==> config.mk <==
export PLATFORM = ihp-sg13g2
export DESIGN_NAME = alu_arb_flat
export DESIGN_NICKNAME = d
export VERILOG_FILES = /design/src/rtl/alu_pkg.sv /design/src/rtl/alu_arb_if.sv /design/src/rtl/alu_arb_rr_pick.sv /design/src/rtl/alu_arb.sv /design/src/flat_wrapper.sv
export SDC_FILE = /design/constraint.sdc
export NUM_CORES = 1
export LEC_CHECK = 0
export BUFFER_PORTS_ARGS = -buffer_cell sg13g2_buf_2
export CAP_MARGIN = 5
export CELL_PAD_IN_SITES_DETAIL_PLACEMENT = 0
export CELL_PAD_IN_SITES_GLOBAL_PLACEMENT = 1
export CORE_MARGIN = 20
export CORE_UTILIZATION = 42
export CTS_BUF_LIST = sg13g2_buf_2 sg13g2_buf_4 sg13g2_buf_8
export CTS_CLUSTER_DIAMETER = 100
export DETAILED_ROUTE_END_ITERATION = 6
export PLACE_DENSITY = 0.94
export SETUP_SLACK_MARGIN = 0.4
export SYNTH_ARGS = -nofsm -noshare
export SYNTH_HDL_FRONTEND = slang
export SYNTH_SLANG_ARGS = --single-unit
==> constraint.sdc <==
create_clock -name clk -period 1.7 [get_ports clk]
set_input_delay 0.085 -clock clk [delete_from_list [all_inputs] [get_ports clk]]
set_output_delay 0.085 -clock clk [all_outputs]
set_load 0.05 [all_outputs]
==> src/rtl/alu_pkg.sv <==
// ALU command encodings and arbiter FSM state shared by
// the arbiter, its picker and anything driving the ALU.
package alu_pkg;

    typedef logic [2:0] alu_cmd_t;

    localparam alu_cmd_t ALU_ADD  = 3'b000;
    localparam alu_cmd_t ALU_LSL  = 3'b001;
    localparam alu_cmd_t ALU_MOVF = 3'b010;
    localparam alu_cmd_t ALU_XOR  = 3'b011;
    localparam alu_cmd_t ALU_MOV  = 3'b100;
    localparam alu_cmd_t ALU_LSR  = 3'b101;
    localparam alu_cmd_t ALU_SUB  = 3'b110;
    localparam alu_cmd_t ALU_CMP  = 3'b111;

    typedef enum logic [1:0] {
        IDLE,
        EXEC,
        RESP
    } arb_state_t;

endpackage

==> src/rtl/alu_arb_if.sv <==
// Request/response bundle between the requesters (master)
// and the shared-ALU arbiter (slave).
interface alu_arb_if #(
    parameter int NREQ = 2
);
    localparam int IDW = $clog2(NREQ);

    logic [NREQ-1:0]   req_valid;
    logic [3*NREQ-1:0] req_cmd;
    logic [8*NREQ-1:0] req_a;
    logic [8*NREQ-1:0] req_b;
    logic [NREQ-1:0]   req_ready;

    logic              resp_valid;
    logic [IDW-1:0]    resp_id;
    logic [7:0]        resp_rslt;
    logic              resp_flag;
    logic              resp_ready;

    modport master (
        output req_valid,
        output req_cmd,
        output req_a,
        output req_b,
        input  req_ready,
        input  resp_valid,
        input  resp_id,
        input  resp_rslt,
        input  resp_flag,
        output resp_ready
    );

    modport slave (
        input  req_valid,
        input  req_cmd,
        input  req_a,
        input  req_b,
        output req_ready,
        output resp_valid,
        output resp_id,
        output resp_rslt,
        output resp_flag,
        input  resp_ready
    );

endinterface

==> src/rtl/alu_arb_rr_pick.sv <==
// Combinational round-robin picker: first set request bit
// at or above ptr, wrapping at NREQ.
module rr_pick #(
    parameter int NREQ = 2,
    parameter int IDW  = $clog2(NREQ)
) (
    input  logic [NREQ-1:0] req,
    input  logic [IDW-1:0]  ptr,
    output logic [NREQ-1:0] gnt,
    output logic [IDW-1:0]  idx,
    output logic            any
);

    logic [IDW-1:0] pos;

    // Scan farthest-first so the closest match to ptr wins.
    always_comb begin
        idx = '0;
        any = 1'b0;
        pos = '0;
        for (int k = NREQ - 1; k >= 0; k--) begin
            pos = IDW'((int'(ptr) + k) % NREQ);
            if (req[pos]) begin
                idx = pos;
                any = 1'b1;
            end
        end
        gnt = any ? (NREQ'(1) << idx) : '0;
    end

endmodule

==> src/rtl/alu_arb.sv <==
// Round-robin sharing of one combinational 8-bit ALU; one
// operation in flight, operands and result registered.
module alu_arb
    import alu_pkg::*;
#(
    parameter int NREQ = 2
) (
    input  logic        clk,
    input  logic        reset,
    alu_arb_if.slave    bus,
    output alu_cmd_t    alu_cmd,
    output logic [7:0]  alu_a,
    output logic [7:0]  alu_b,
    input  logic [7:0]  alu_rslt,
    input  logic        alu_flag,
    output logic [15:0] ops_done
);

    localparam int IDW = $clog2(NREQ);

    arb_state_t     state_q, state_d;
    logic [IDW-1:0] rr_ptr_q, rr_ptr_d;
    logic [IDW-1:0] owner_q, owner_d;
    alu_cmd_t       cmd_q, cmd_d;
    logic [7:0]     a_q, a_d;
    logic [7:0]     b_q, b_d;
    logic           resp_valid_q, resp_valid_d;
    logic [IDW-1:0] resp_id_q, resp_id_d;
    logic [7:0]     rslt_q, rslt_d;
    logic           flag_q, flag_d;
    logic [15:0]    ops_q, ops_d;

    logic [NREQ-1:0] gnt;
    logic [IDW-1:0]  gnt_idx;
    logic            gnt_any;
    alu_cmd_t        sel_cmd;
    logic [7:0]      sel_a;
    logic [7:0]      sel_b;

    rr_pick #(
        .NREQ (NREQ),
        .IDW  (IDW)
    ) u_pick (
        .req (bus.req_valid),
        .ptr (rr_ptr_q),
        .gnt (gnt),
        .idx (gnt_idx),
        .any (gnt_any)
    );

    always_comb begin
        sel_cmd = '0;
        sel_a   = '0;
        sel_b   = '0;
        for (int i = 0; i < NREQ; i++) begin
            if (gnt_idx == IDW'(i)) begin
                sel_cmd = bus.req_cmd[3*i +: 3];
                sel_a   = bus.req_a[8*i +: 8];
                sel_b   = bus.req_b[8*i +: 8];
            end
        end
    end

    always_ff @(posedge clk) begin
        if (reset) begin
            state_q <= IDLE;
        end else begin
            state_q <= state_d;
        end
    end

    always_comb begin
        state_d = state_q;
        unique case (state_q)
            IDLE: if (gnt_any) state_d = EXEC;
            EXEC: state_d = RESP;
            RESP: if (bus.resp_ready) state_d = IDLE;
            default: state_d = IDLE;
        endcase
    end

    always_comb begin
        rr_ptr_d     = rr_ptr_q;
        owner_d      = owner_q;
        cmd_d        = cmd_q;
        a_d          = a_q;
        b_d          = b_q;
        resp_valid_d = resp_valid_q;
        resp_id_d    = resp_id_q;
        rslt_d       = rslt_q;
        flag_d       = flag_q;
        ops_d        = ops_q;
        unique case (state_q)
            IDLE: begin
                if (gnt_any) begin
                    cmd_d   = sel_cmd;
                    a_d     = sel_a;
                    b_d     = sel_b;
                    owner_d = gnt_idx;
                    if (gnt_idx == IDW'(NREQ - 1)) begin
                        rr_ptr_d = '0;
                    end else begin
                        rr_ptr_d = gnt_idx + 1'b1;
                    end
                end
            end
            EXEC: begin
                rslt_d       = alu_rslt;
                flag_d       = alu_flag;
                resp_id_d    = owner_q;
                resp_valid_d = 1'b1;
            end
            RESP: begin
                if (bus.resp_ready) begin
                    resp_valid_d = 1'b0;
                    ops_d        = ops_q + 16'd1;
                end
            end
            default: ;
        endcase
    end

    always_ff @(posedge clk) begin
        if (reset) begin
            rr_ptr_q     <= '0;
            owner_q      <= '0;
            cmd_q        <= '0;
            a_q          <= '0;
            b_q          <= '0;
            resp_valid_q <= 1'b0;
            resp_id_q    <= '0;
            rslt_q       <= '0;
            flag_q       <= 1'b0;
            ops_q        <= '0;
        end else begin
            rr_ptr_q     <= rr_ptr_d;
            owner_q      <= owner_d;
            cmd_q        <= cmd_d;
            a_q          <= a_d;
            b_q          <= b_d;
            resp_valid_q <= resp_valid_d;
            resp_id_q    <= resp_id_d;
            rslt_q       <= rslt_d;
            flag_q       <= flag_d;
            ops_q        <= ops_d;
        end
    end

    // Strobe is masked while reset is high so nothing leaves
    // a requester believing it was accepted.
    always_comb begin
        bus.req_ready  = (state_q == IDLE && !reset) ? gnt : '0;
        bus.resp_valid = resp_valid_q;
        bus.resp_id    = resp_id_q;
        bus.resp_rslt  = rslt_q;
        bus.resp_flag  = flag_q;
        alu_cmd        = cmd_q;
        alu_a          = a_q;
        alu_b          = b_q;
        ops_done       = ops_q;
    end

endmodule

==> src/flat_wrapper.sv <==
// flat-port wrapper written by rule: the top's interface ports become plain ports
module alu_arb_flat import alu_pkg::*;
#(
    parameter int NREQ = 2
)
  (clk, reset, alu_cmd, alu_a, alu_b, alu_rslt, alu_flag, ops_done, bus_req_valid, bus_req_cmd, bus_req_a, bus_req_b, bus_req_ready, bus_resp_valid, bus_resp_id, bus_resp_rslt, bus_resp_flag, bus_resp_ready);
  alu_arb_if #(.NREQ(NREQ)) bus_i ();
  input  logic clk;
  input  logic reset;
  output alu_cmd_t alu_cmd;
  output logic [7:0] alu_a;
  output logic [7:0] alu_b;
  input  logic [7:0] alu_rslt;
  input  logic alu_flag;
  output logic [15:0] ops_done;
  input wire logic [$bits(bus_i.req_valid)-1:0] bus_req_valid;
  input wire logic [$bits(bus_i.req_cmd)-1:0] bus_req_cmd;
  input wire logic [$bits(bus_i.req_a)-1:0] bus_req_a;
  input wire logic [$bits(bus_i.req_b)-1:0] bus_req_b;
  output wire logic [$bits(bus_i.req_ready)-1:0] bus_req_ready;
  output wire logic [$bits(bus_i.resp_valid)-1:0] bus_resp_valid;
  output wire logic [$bits(bus_i.resp_id)-1:0] bus_resp_id;
  output wire logic [$bits(bus_i.resp_rslt)-1:0] bus_resp_rslt;
  output wire logic [$bits(bus_i.resp_flag)-1:0] bus_resp_flag;
  input wire logic [$bits(bus_i.resp_ready)-1:0] bus_resp_ready;
  assign bus_i.req_valid = bus_req_valid;
  assign bus_i.req_cmd = bus_req_cmd;
  assign bus_i.req_a = bus_req_a;
  assign bus_i.req_b = bus_req_b;
  assign bus_req_ready = bus_i.req_ready;
  assign bus_resp_valid = bus_i.resp_valid;
  assign bus_resp_id = bus_i.resp_id;
  assign bus_resp_rslt = bus_i.resp_rslt;
  assign bus_resp_flag = bus_i.resp_flag;
  assign bus_i.resp_ready = bus_resp_ready;
  alu_arb #(.NREQ(NREQ)) u_core (.clk(clk), .reset(reset), .bus(bus_i), .alu_cmd(alu_cmd), .alu_a(alu_a), .alu_b(alu_b), .alu_rslt(alu_rslt), .alu_flag(alu_flag), .ops_done(ops_done));
endmodule
==> ihp-sg13g2_excerpts/config.mk <==
# Some lines of ihp-sg13g2/config.mk
# The design's config.mk overrides what is set with ?=.
export DONT_USE_CELLS += \
sg13g2_lgcp_1 \
sg13g2_sighold \
sg13g2_slgcp_1 \
sg13g2_dfrbp_2
export CORE_MARGIN ?= 17.5
export PLACE_DENSITY ?= 0.65
export MIN_ROUTING_LAYER    ?= Metal2
export MAX_ROUTING_LAYER    ?= Metal5
==> ihp-sg13g2_excerpts/tech.lef <==
# Some lines of ihp-sg13g2/lef/sg13g2_tech.lef
LAYER Metal1
  TYPE ROUTING ;
  DIRECTION HORIZONTAL ;
  PITCH 0.42 ;
  WIDTH 0.16 ;
END Metal1
LAYER Metal2
  TYPE ROUTING ;
  DIRECTION VERTICAL ;
  PITCH 0.48 ;
  WIDTH 0.20 ;
END Metal2
LAYER Metal3
  TYPE ROUTING ;
  DIRECTION HORIZONTAL ;
  PITCH 0.42 ;
  WIDTH 0.20 ;
END Metal3
LAYER Metal4
  TYPE ROUTING ;
  DIRECTION VERTICAL ;
  PITCH 0.48 ;
  WIDTH 0.20 ;
END Metal4
LAYER Metal5
  TYPE ROUTING ;
  DIRECTION HORIZONTAL ;
  PITCH 0.42 ;
  WIDTH 0.20 ;
END Metal5
# Some lines of ihp-sg13g2/lef/sg13g2_stdcell.lef
SITE CoreSite
  CLASS CORE ;
  SIZE 0.48 BY 3.78 ;
END CoreSite
==> ihp-sg13g2_excerpts/setRC.tcl <==
# Some lines of ihp-sg13g2/setRC.tcl
# kohm/um and pF/um, for estimates until the routed wires are extracted.
set_layer_rc -layer Metal2 -resistance 2.53519E-03 -capacitance 1.69121E-04
set_layer_rc -layer Metal3 -resistance 1.54329E-03 -capacitance 1.82832E-04
set_layer_rc -layer Metal4 -resistance 6.31424E-04 -capacitance 1.66454E-04
set_layer_rc -layer Metal5 -resistance 6.84051E-04 -capacitance 8.57431E-05
set_wire_rc -signal -resistance 2.07259E-03 -capacitance 1.73072E-04
set_wire_rc -clock -resistance 2.48603E-03 -capacitance 1.44812E-04
==> ihp-sg13g2_excerpts/cells.lib <==
/* Excerpt of the cell library that the flow read, with its values unchanged. Cells: for some kinds
   of gate, the type with the most instances after synthesis of run 1. It also covers part of the
   worst setup path after layout of run 1. Delay tables are given for some arcs of that path, cut to
   the rows and columns near its slews and loads. Other cells, attributes and tables are omitted. */
/* ihp-sg13g2/lib/sg13g2_stdcell_typ_1p20V_25C.lib */
library (sg13g2_stdcell_typ_1p20V_25C) {
  delay_model : table_lookup;
  capacitive_load_unit (1,pf);
  leakage_power_unit : "1pW";
  time_unit : "1ns";
  voltage_unit : "1V";
  nom_temperature : 25;
  nom_voltage : 1.2;
  operating_conditions (sg13g2_stdcell_typ_1p20V_25C) {
    process : 1;
    temperature : 25;
    voltage : 1.2;
  }
  lu_table_template (TIMING_DELAY_7x7ds1) {
    variable_1 : input_net_transition;
    variable_2 : total_output_net_capacitance;
  }
  cell (sg13g2_a21oi_1) {
    area : 9.072;
    cell_leakage_power : 114.477;
    pin (Y) {
      direction : "output";
      function : "!((A1*A2)+B1)";
      timing () {
        related_pin : "A2";
        timing_sense : negative_unate;
        timing_type : combinational;
        cell_rise (TIMING_DELAY_7x7ds1) {
          index_1 ("0.0186, 0.0966, 0.174");
          index_2 ("0.001, 0.0234, 0.039");
          values ( \
            "0.0549455, 0.186451, 0.276798", \
            "0.0831245, 0.219637, 0.310125", \
            "0.100136, 0.247476, 0.338835" \
          );
        }
      }
    }
    pin (A1) {
      direction : "input";
      capacitance : 0.00301392;
    }
    pin (A2) {
      direction : "input";
      capacitance : 0.00304949;
    }
    pin (B1) {
      direction : "input";
      capacitance : 0.00287829;
    }
  }
  cell (sg13g2_buf_1) {
    area : 7.2576;
    cell_leakage_power : 110.317;
    pin (X) {
      direction : "output";
      function : "A";
    }
    pin (A) {
      direction : "input";
      capacitance : 0.00226339;
    }
  }
  cell (sg13g2_dfrbpq_1) {
    area : 48.9888;
    cell_leakage_power : 510.516;
    pin (Q) {
      direction : "output";
      function : "IQ";
      timing () {
        related_pin : "CLK";
        timing_sense : non_unate;
        timing_type : rising_edge;
        cell_rise (TIMING_DELAY_7x7ds1) {
          index_1 ("0.0186, 0.0966, 0.174");
          index_2 ("0.0234, 0.039");
          values ( \
            "0.221556, 0.264872", \
            "0.259702, 0.303134", \
            "0.28525, 0.328671" \
          );
        }
      }
    }
    pin (CLK) {
      direction : "input";
      capacitance : 0.00276968;
    }
    pin (D) {
      direction : "input";
      capacitance : 0.00141962;
    }
    pin (RESET_B) {
      direction : "input";
      capacitance : 0.00508666;
    }
    ff (IQ,IQN) {
      clear : "RESET_B'";
      clocked_on : "CLK";
      next_state : "D";
    }
  }
  cell (sg13g2_nand2_1) {
    area : 7.2576;
    cell_leakage_power : 81.2456;
    pin (Y) {
      direction : "output";
      function : "!(A*B)";
    }
    pin (A) {
      direction : "input";
      capacitance : 0.00288593;
    }
    pin (B) {
      direction : "input";
      capacitance : 0.00297812;
    }
  }
  cell (sg13g2_nand3b_1) {
    area : 12.7008;
    pin (Y) {
      direction : "output";
      function : "!(!A_N*B*C)";
      timing () {
        related_pin : "B";
        timing_sense : negative_unate;
        timing_type : combinational;
        cell_fall (TIMING_DELAY_7x7ds1) {
          index_1 ("0.0186, 0.0966, 0.174, 0.3294");
          index_2 ("0.001, 0.0234, 0.039");
          values ( \
            "0.0562315, 0.19242, 0.285745", \
            "0.0810279, 0.225939, 0.319727", \
            "0.0980159, 0.25704, 0.352557", \
            "0.121287, 0.31072, 0.413477" \
          );
        }
      }
    }
    pin (A_N) {
      direction : "input";
      capacitance : 0.00222256;
    }
    pin (B) {
      direction : "input";
      capacitance : 0.00297309;
    }
    pin (C) {
      direction : "input";
      capacitance : 0.00298984;
    }
  }
  cell (sg13g2_or3_1) {
    area : 12.7008;
    pin (X) {
      direction : "output";
      function : "(A+B+C)";
      timing () {
        related_pin : "B";
        timing_sense : positive_unate;
        timing_type : combinational;
        cell_fall (TIMING_DELAY_7x7ds1) {
          index_1 ("0.0186, 0.0966, 0.174, 0.3294");
          index_2 ("0.001, 0.0234");
          values ( \
            "0.128107, 0.203094", \
            "0.156272, 0.231527", \
            "0.177169, 0.254006", \
            "0.209146, 0.28931" \
          );
        }
      }
    }
    pin (A) {
      direction : "input";
      capacitance : 0.00259423;
    }
    pin (B) {
      direction : "input";
      capacitance : 0.00252763;
    }
    pin (C) {
      direction : "input";
      capacitance : 0.00240308;
    }
  }
}
* Use of the excerpt's cells after synthesis of run 1
** Cells by type
- nand2_1 :: number 54, area of all instances 391.9 um^2
- dfrbpq_1 :: number 50, area of all instances 2449.4 um^2
- a21oi_1 :: number 32, area of all instances 290.3 um^2
- buf_1 :: number 14, area of all instances 101.6 um^2
- nand3b_1 :: number 4, area of all instances 50.8 um^2
- or3_1 :: number 1, area of all instances 12.7 um^2
- types not in the excerpt (22) :: number 90, area of all instances 931.9 um^2
- all cells :: number 245, area of all instances 4228.6 um^2

* Cell delays on the worst setup path of the routed design of run 1
Extracted parasitics: loads include the wires, and delays are computed at the effective capacitance, not at the whole load.
** Start of the path
- Kind :: reg2reg
- Launch clock arrival :: 0.2315 ns
** Arc by arc
- dfrbpq_1 :: arc CLK->Q, edge in and out rise->rise, input wire delay 0.0000 ns, slew at the input 0.0528 ns, load capacitance 0.0294 pF, arc delay 0.2549 ns, arrival at the output 0.4864 ns
- nand3b_1 :: arc B->Y, edge in and out rise->fall, input wire delay 0.0002 ns, slew at the input 0.1249 ns, load capacitance 0.0091 pF, arc delay 0.1413 ns, arrival at the output 0.6279 ns
- buf_1 :: arc A->X, edge in and out fall->fall, input wire delay 0.0000 ns, slew at the input 0.1064 ns, load capacitance 0.0293 pF, arc delay 0.1578 ns, arrival at the output 0.7857 ns
- or4_1 :: arc B->X, edge in and out fall->fall, input wire delay 0.0001 ns, slew at the input 0.0968 ns, load capacitance 0.0277 pF, arc delay 0.3061 ns, arrival at the output 1.0919 ns
- or3_1 :: arc B->X, edge in and out fall->fall, input wire delay 0.0006 ns, slew at the input 0.1178 ns, load capacitance 0.0034 pF, arc delay 0.1702 ns, arrival at the output 1.2627 ns
- a21oi_1 :: arc A2->Y, edge in and out fall->rise, input wire delay 0.0000 ns, slew at the input 0.0361 ns, load capacitance 0.0023 pF, arc delay 0.0688 ns, arrival at the output 1.3315 ns
** End of the path
- Data arrival time :: 1.3315 ns
- Required time :: 1.8029 ns
- Path slack :: 0.4714 ns

==> flow_results.org, run 1 <==
** Worst setup path
- Worst Path Max Fanout :: 7
- STA classifies the critical path startpoint as a flip-flop.
- The worst setup path is captured at a flip-flop.
- Cell chain of the critical path :: nand3b_1, buf_1, or4_1, or3_1, a21oi_1
- The critical path in this run is classified as flip-flop to flip-flop.
- Data on the critical path is required at its endpoint by 1.80 ns.
- For the worst flop-to-flop path, the logic depth is 5.
- Count of buffer and inverter cells on the critical path :: 1
- For this run, the slowest stage of the critical path takes 0.31 ns.
- On the critical path the largest part of the delay comes from simple AND/OR/NAND/NOR gates.
- Data arrives at the worst endpoint at 1.33 ns.
- Counting buffers and inverters, the worst setup path is 5 cells deep.
- On the critical path, the stage with the largest delay is an instance of sg13g2_or4_1.

** CTS
- CTS tree :: built
- Clock-pin slew was measured on the worst setup and hold paths at 0.05 ns.
- Clock latency on the worst-skew pair, taken at its later pin, is 0.23 ns.
- Clock buffers created by TritonCTS :: 9
- CTS max path bufs :: 2
- Clock root buffer :: sg13g2_buf_4
- CTS sink cnt :: 50
- H-tree depth :: 3

** Synthesis
- The synthesized design contains 50 register bits.
- Cell type contributing the most total cell area after synthesis :: sg13g2_dfrbpq_1
- Synthesis warning total :: 1
- Yosys cell types :: 28
- Area share of the leading cell type in the synthesized netlist :: 57.92%
- Dominant cells by area after synthesis :: sg13g2_dfrbpq_1 (58%), sg13g2_nand2_1 (9.3%), sg13g2_a21oi_1 (6.9%)
- Sequential-to-total area share from yosys stat :: 57.92%
- Avg Synthesized Cell Area :: 17.26 um^2
- Mapped cell area :: 0.004229 mm^2
- Cell count after synthesis :: 245

** Detailed routing
- Vias after detailed routing :: 2089
- Metal3 WL post-DR :: 3.766 mm
- Before antenna repair, the detailed router went through 4 iterations.
- Post-route DRC violation count :: 0
- The count of nets left with antenna violations once routing finished came out at 0.
- Initial DRC Count :: 117
- Dividing the detail-routed wire length by the instance count gives 22.66 um.
- In this run the top signal layer used is Metal4.
- Per-cell via count in the routed design :: 5.108
- For this block, the routed nets add up to 9.266 mm of wire.
- DR WL Metal4 :: 233 um
- Metal2 Routed Length :: 5.266 mm

** Final layout
- The number of antenna diodes in the final layout is 0.
- Final net count :: 456
- Share of final-layout standard cells stronger than drive strength 1 :: 28.61%
- Syn-to-layout area delta :: 33.98%

** Timing
- At the pin with the least slew margin, the transition time is 0.3560 ns.
- Maximum achievable frequency :: 0.8140 GHz
- Pins over their fanout limit :: 0
- Relative slew slack :: 85.80%
- Final clock period utilization by the worst path :: 72.27%
- Setup violations remaining at the end of the flow were counted as 0.
- The number of failing hold endpoints at the final stage was 0.
- Setup repair after global routing could not meet its margin everywhere.
- Final setup TNS :: 0 ns
- Once routing completed, OpenROAD measured the worst setup slack at 0.4714 ns.
- The count of pins over their slew limit is 0.
- Post-route minimum period :: 1.229 ns
- Setup Skew :: 0.006809 ns

** Placement
- Count of buffers inserted at the top-level ports :: 99
- Post-Place Worst Slack :: 0.4469 ns
- After legalization and detailed placement, the total HPWL measured 7.574 mm.
- At the end of routability-driven placement, the weighted congestion stood at 0.5238.

** GRT
- The number of global-route vias before repair was 2138.
- Initial antenna violation count :: 0
- Global-route wire length before repair :: 14.20 mm
- Largest net degree at the start of global routing :: 9
- For this run the aggregate overflow at the end of global routing stands at 0.
- Global routing used 6.541% of the available tracks.

** Floorplanning
- For this configuration, the core starts out at a cell density of 44.83%.
- Core box area :: 0.009435 mm^2
- In this run the count of I/O pins placed on the die edge is 100.
- Die outline height :: 140.4 um
- Rows :: 25
- During tapcell insertion the tool placed 0 well taps.
- The die covers 0.01970 mm^2.
- The die is 140.4 um wide.

** Worst hold path
- The worst hold path was traced through 3 stages.
- Worst hold path type :: input port to flip-flop

** Pwr
- Power per cell area :: 441.2 mW/mm^2
- Maximum resistive drop on vdd :: 3.997 mV
- Leakage power of the design :: 258.8 nW

** Flow run
- Max-cap violations :: 0

** Run status
- The flow ran to the end, and the final reports show no timing, DRC or antenna violations.
## metal layers
layer | vias to the layer above | global-route usage [%]
Metal5 | - | 0
Metal4 | 0 | 0
Metal3 | 27 | 9.377
Metal2 | 905 | 17.85
Metal1 | 1157 | -
## timing repair
item                       CTS  global route
hold buffers                 0             0
resized for setup            0             3
setup buffers                0             3
hold endpoints to repair     0             0
setup endpoints to repair    0            13
## state kept, by name, summed over array words and instances (netlist names)
register / flops
u_core.bus.resp_valid: 1
u_core.rr_ptr_q: 1
u_core.ops_done: 16
u_core.bus.resp_id: 1
u_core.alu_cmd: 3
u_core.alu_a: 8
u_core.alu_b: 8
u_core.state_q: 2
u_core.owner_q: 1
u_core.bus.resp_rslt: 8
u_core.bus.resp_flag: 1
## cell type report
class,count,area (um^2)
Timing Repair Buffer,114,1011
Fill cell,525,3769
Clock buffer,10,139.7
Inverter,7,38.10
Multi-Input combinational cell,172,1631
Sequential cell,50,2451
Tie cell,50,362.9
Clock inverter,6,32.66
## worst reg2reg max path, stage delays in order, from the launching register on
cell and delay (ns):
sg13g2_dfrbpq_1 0.25, sg13g2_nand3b_1 0.14, sg13g2_buf_1 0.16, sg13g2_or4_1 0.31, sg13g2_or3_1 0.17, sg13g2_a21oi_1 0.07
## cell families after synthesis
logic type	share of synthesized area, %
and+or+nand+nor	21.15
AOI/OAI and AO/OA	13.63
DFF	57.92
buffers and inverters	3.518
xor gates and xnor gates	2.746
muxes	0.8581
other	0.1716
## layout by cell type, fill, tap and decap left out, drive strengths merged, types with 6 or more instances in the layout
cell,n
a21oi,32
buf,124
a22oi,19
tiehi,50
nand4,7
nand2,54
xnor2,7
dfrbpq,50
inv,13
o21ai,6
nor2,13
## per-stage QoR
step | instance area [um^2] | utilization, % | std cells | hold WS, ns | total power [mW]
2_1_floorplan | 4587 | - | 294 | 0.1908 | 1.922
3_3_place_gp | 5463 | 57.90 | 390 | 0.2568 | 2.039
3_5_place_dp | 5463 | 57.90 | 390 | 0.2600 | 2.046
4_1_cts | 5636 | 59.73 | 406 | 0.01078 | 2.521
5_1_grt | 5666 | 60.06 | 409 | 0.001104 | 2.584
6_report | 5666 | 60.06 | 409 | 0.02350 | 2.500
## cell usage after synthesis
| cell type | count |
|---|---|
| sg13g2_or4_1 | 1 |
| sg13g2_a22oi_1 | 19 |
| sg13g2_and3_1 | 2 |
| sg13g2_buf_1 | 14 |
| sg13g2_dfrbpq_1 | 50 |
| sg13g2_xor2_1 | 1 |
| sg13g2_nand2b_1 | 3 |
| sg13g2_xnor2_1 | 7 |
| sg13g2_or3_2 | 1 |
| sg13g2_a21oi_1 | 32 |
| sg13g2_tiehi | 1 |
| sg13g2_buf_2 | 1 |
| sg13g2_nand2_1 | 54 |
| sg13g2_and4_1 | 3 |
| sg13g2_nand4_1 | 7 |
| sg13g2_inv_1 | 7 |
| sg13g2_nor2_1 | 13 |
| sg13g2_or3_1 | 1 |
| sg13g2_nor4_1 | 2 |
| sg13g2_nor4_2 | 1 |
| sg13g2_nor3_1 | 2 |
| sg13g2_nor2b_1 | 5 |
| sg13g2_o21ai_1 | 6 |
| sg13g2_or2_1 | 1 |
| sg13g2_a21o_1 | 2 |
| sg13g2_nand3b_1 | 4 |
| sg13g2_mux2_1 | 2 |
| sg13g2_and2_1 | 3 |
## path summary, 6_finish.rpt
| check | end | start | slack (ns) |
|---|---|---|---|
| hold / removal | u_core.alu_a[4] | bus_req_a[4] | 0.02 |
| setup reg to reg | u_core.ops_done[15] | u_core.state_q[1] | 0.47 |
| hold reg to reg | u_core.alu_a[1] | u_core.alu_a[1] | 0.29 |
| setup / recovery | u_core.ops_done[15] | u_core.state_q[1] | 0.47 |
## power breakdown
part           switching [mW]  total, mW  internal (mW)
registers              0.0232       1.70           1.67
logic                   0.220      0.327          0.107
clock network           0.260      0.478          0.217
total                   0.503       2.50           2.00
Power figures use the tool's default switching activity.
==> run 2, diff against run 1 <==
CORE_UTILIZATION = 35   (was 42)
PLACE_DENSITY = 0.84   (was 0.94)
clock period = 1.06 ns   (was 1.7 ns; I/O delays follow)
==> flow_results.org, run 2 (synthesis gave the netlist of run 1 again) <==
** Worst setup path
- The startpoint identified for the worst register-to-register timing path is u_core.ops_done[4].
- The worst setup path is launched from a flip-flop.
- For this design, the slowest cell found on the critical path is sg13g2_nor4_2.
- In this run the worst setup path terminates at u_core.ops_done[14].
- The delay of the slowest critical-path stage was 0.24 ns (-0.07 ns).
- In this run the worst setup path begins at u_core.ops_done[4].
- The slack of the worst reg-to-reg path was -0.15 ns (-0.62 ns).
- The number of buffers and inverters on the critical path came to 1 (unchanged).
- Worst-case reg-to-reg path depth :: 5 (unchanged)
- Crit path top cell by count :: sg13g2_nand4_1
- Grouping stages by cell kind, the critical path spends the most delay in simple AND/OR/NAND/NOR gates.
- The logic depth of the worst path, buffers included was 5 (unchanged).
- The worst setup path is captured at a flip-flop.
- Cell chain of the critical path :: nand4_1, buf_2, nor4_2, nand4_1, mux2_1
- Worst Path Arrival :: 1.32 ns (about the same)
- Worst Path Required :: 1.18 ns (-0.62 ns)
- The critical path is of the flip-flop to flip-flop type.
- In this run the critical register-to-register path is captured at u_core.ops_done[14].
- The largest fanout of any net on the critical path was 3 (-4).

** Final layout
- The proportion of layout cells with a drive suffix above 1 was 43.71% (+15 points).
- Syn-to-layout area delta :: 84.47%
- Final core utilization :: 67.36% (+7.3 points)
- The filler cell count in the final layout was 541 (+3.0%).
- The flip-flop count of the largest register, all copies and words added came to 16 (unchanged).
- Diodes inserted :: 0 (unchanged)
- Final Instance Area :: 0.007802 mm^2 (+38%)
- Top library cells by usage in the layout, fill and taps aside :: sg13g2_buf_2 (66), sg13g2_buf_8 (51), sg13g2_tiehi (50), sg13g2_nand2_1 (42)
- Leading cell type in the layout, fill and taps excluded :: sg13g2_buf_2
- The number of non-filler instances in the completed layout was 485 (+19%).
- The net total in the final layout was 532 (+17%).

** CTS
- The tree is rooted in a sg13g2_buf_4.
- CTS tree :: built
- The clock-pin slew reported for the worst setup and hold paths after clock tree synthesis was 0.05 ns (about the same).
- The maximum buffer depth of the clock tree was 2 (unchanged).
- The insertion delay to the later sink of the worst-skew pair came to 0.23 ns (about the same).
- CTS sink cnt :: 50 (unchanged)
- Clock buffers created by TritonCTS :: 9 (unchanged)
- The number of H-tree levels came to 3 (unchanged).

** Detailed routing
- Drt wl/cell :: 26.09 um (+15%)
- The mean number of vias per cell was 5.309 (+3.9%).
- Final antenna-violating net count :: 0 (unchanged)
- The via count was 2575 (+23%).
- The number of search-and-repair iterations in the first detailed-routing pass was 4 (unchanged).
- The count of routing violations after the opening detailed-route iteration was 157 (+34%).
- The final routed wirelength across all metal layers was 12.65 mm (+37%).
- The number of design rule violations left after detail routing is 0 (unchanged).

** Timing
- Hold Violations, Final :: 0 (unchanged)
- Setup repair after global routing could not meet its margin everywhere.
- The smallest setup slack after layout was -0.1479 ns (-0.6193 ns).
- Final clock period utilization by the worst path :: 113.9% (+42 points)
- Setup Skew :: 0.005545 ns (-0.001264 ns)
- Maximum achievable frequency :: 0.8279 GHz (+1.7%)
- The count of pins over their slew limit was 0 (unchanged).
- Pins over their fanout limit :: 0 (unchanged)
- Post-route minimum period :: 1.208 ns (-0.02069 ns)
- Tightest Pin Transition :: 0.2360 ns (-0.1201 ns)
- The setup TNS after final layout came to -0.9147 ns (-0.9147 ns).
- The relative max-transition margin came to 90.59% (+4.8 points).
- The number of endpoints failing setup at the final stage came to 17 (+17).

** Floorplanning
- Rows :: 28 (+12%)
- Initial cell density of the core :: 36.51% (-8.3 points)
- I/O Pins :: 100 (unchanged)
- Horizontal extent of the die :: 149.9 um (+6.8%)
- The die span in y was 149.9 um (+6.8%).
- The total die area is 0.02248 mm^2 (+14%).
- Core box area :: 0.01158 mm^2 (+23%)
- Well-Tap Cells :: 0 (unchanged)

** GRT
- The Metal4 capacity usage during global routing was 0.4168% (+0.42 points).
- The global-route wire length before repair was 16.57 mm (+17%).
- The sum of overflow across all layers after global routing is 0 (unchanged).
- The Metal3 track demand over resource is 9.256% (-0.12 points).
- Largest net degree at the start of global routing :: 9 (unchanged)
- The number of global-route vias before repair is 2454 (+15%).
- The number of antenna violations at the first check in global routing was 0 (unchanged).
- The global-route Metal2 utilization was 18.27% (+0.42 points).
- The total track usage was 6.699% (+0.16 points).
- Routing layer with the top usage in global route :: Metal2

** Run status
- The final reports fail on setup timing.
- Run status :: finished with violations

** Worst hold path
- Hold depth :: 3 (unchanged)
- In this run the worst hold path is classified as input port to flip-flop.

** Pwr
- Maximum resistive drop on vdd :: 9.114 mV (+130%)
- PnR Total Power :: 4.439 mW (+78%)
- The power per standard cell area was 568.9 mW/mm^2 (+29%).
- Leakage power of the design :: 318.4 nW (+23%)

** Placement
- Count of buffers inserted at the top-level ports :: 99 (unchanged)
- HPWL after detailed placement :: 8.132 mm (+7.4%)
- The instance area after placement is 0.005655 mm^2 (+3.5%).
- The count of placed standard cells including taps is 405 (+3.8%).
- Final Wtd Congestion :: 0.4835 (-7.7%)

** Flow run
- Max-cap violations :: 0 (unchanged)
==> run 2: how the worst min path moves through the flow <==
stage	startpoint	end	slack, ns
global route	bus_req_b[3]	u_core.alu_b[3]	0.002
floorplan	alu_flag	u_core.bus.resp_flag	0.16
CTS	bus_req_a[14]	u_core.alu_a[6]	0.0006
global placement	alu_rslt[5]	u_core.bus.resp_rslt[5]	0.22
finish	bus_req_cmd[4]	u_core.alu_cmd[1]	0.01
detailed placement	alu_rslt[6]	u_core.bus.resp_rslt[6]	0.23
==> run 2: repair_timing <==
action,in CTS,in global routing
pin swaps,51,36
endpoints found under the setup margin,67,97
hold buffers,24,4
hold endpoints to repair,23,4
cloned,0,0
setup buffers,19,17
gates resized for setup,99,88
==> run 2: routing by layer <==
metal	routed length [um]	share of wire [%]	up-vias
Metal1	-	-	1319
Metal2	7365	58	1182
Metal3	4805	38	74
Metal4	481	3.8	0
Metal5	0	0	-
==> run 2: worst reg2reg max path, stage delays in order, from the launching register on <==
cell and delay, ns:
sg13g2_dfrbpq_2 0.19, sg13g2_nand4_1 0.13, sg13g2_buf_2 0.13, sg13g2_nor4_2 0.24
sg13g2_nand4_1 0.23, sg13g2_mux2_1 0.17
==> run 2: metrics by stage <==
stage          hold slack, ns  worst slack (ns)
6_report             0.009646           -0.1479
3_5_place_dp           0.2282          -0.05231
4_1_cts             0.0005898           0.02566
3_3_place_gp           0.2228          -0.05727
2_1_floorplan          0.1588           -0.1296
5_1_grt              0.002138           -0.1929
==> run 2: where the power goes <==
part	total [mW]	switching, mW	internal, mW
logic	0.917	0.441	0.476
registers	2.74	0.0526	2.69
clock network	0.779	0.431	0.348
==> run 2: cell type report <==
cell class / instances / area, um^2 / area share [%]
Inverter: 7 / 43.55 / 0.5581
Clock buffer: 10 / 139.7 / 1.791
Multi-Input combinational cell: 172 / 1791 / 22.95
Timing Repair Buffer: 190 / 2943 / 37.72
Clock inverter: 6 / 32.66 / 0.4186
Sequential cell: 50 / 2489 / 31.91
Tie cell: 50 / 362.9 / 4.651
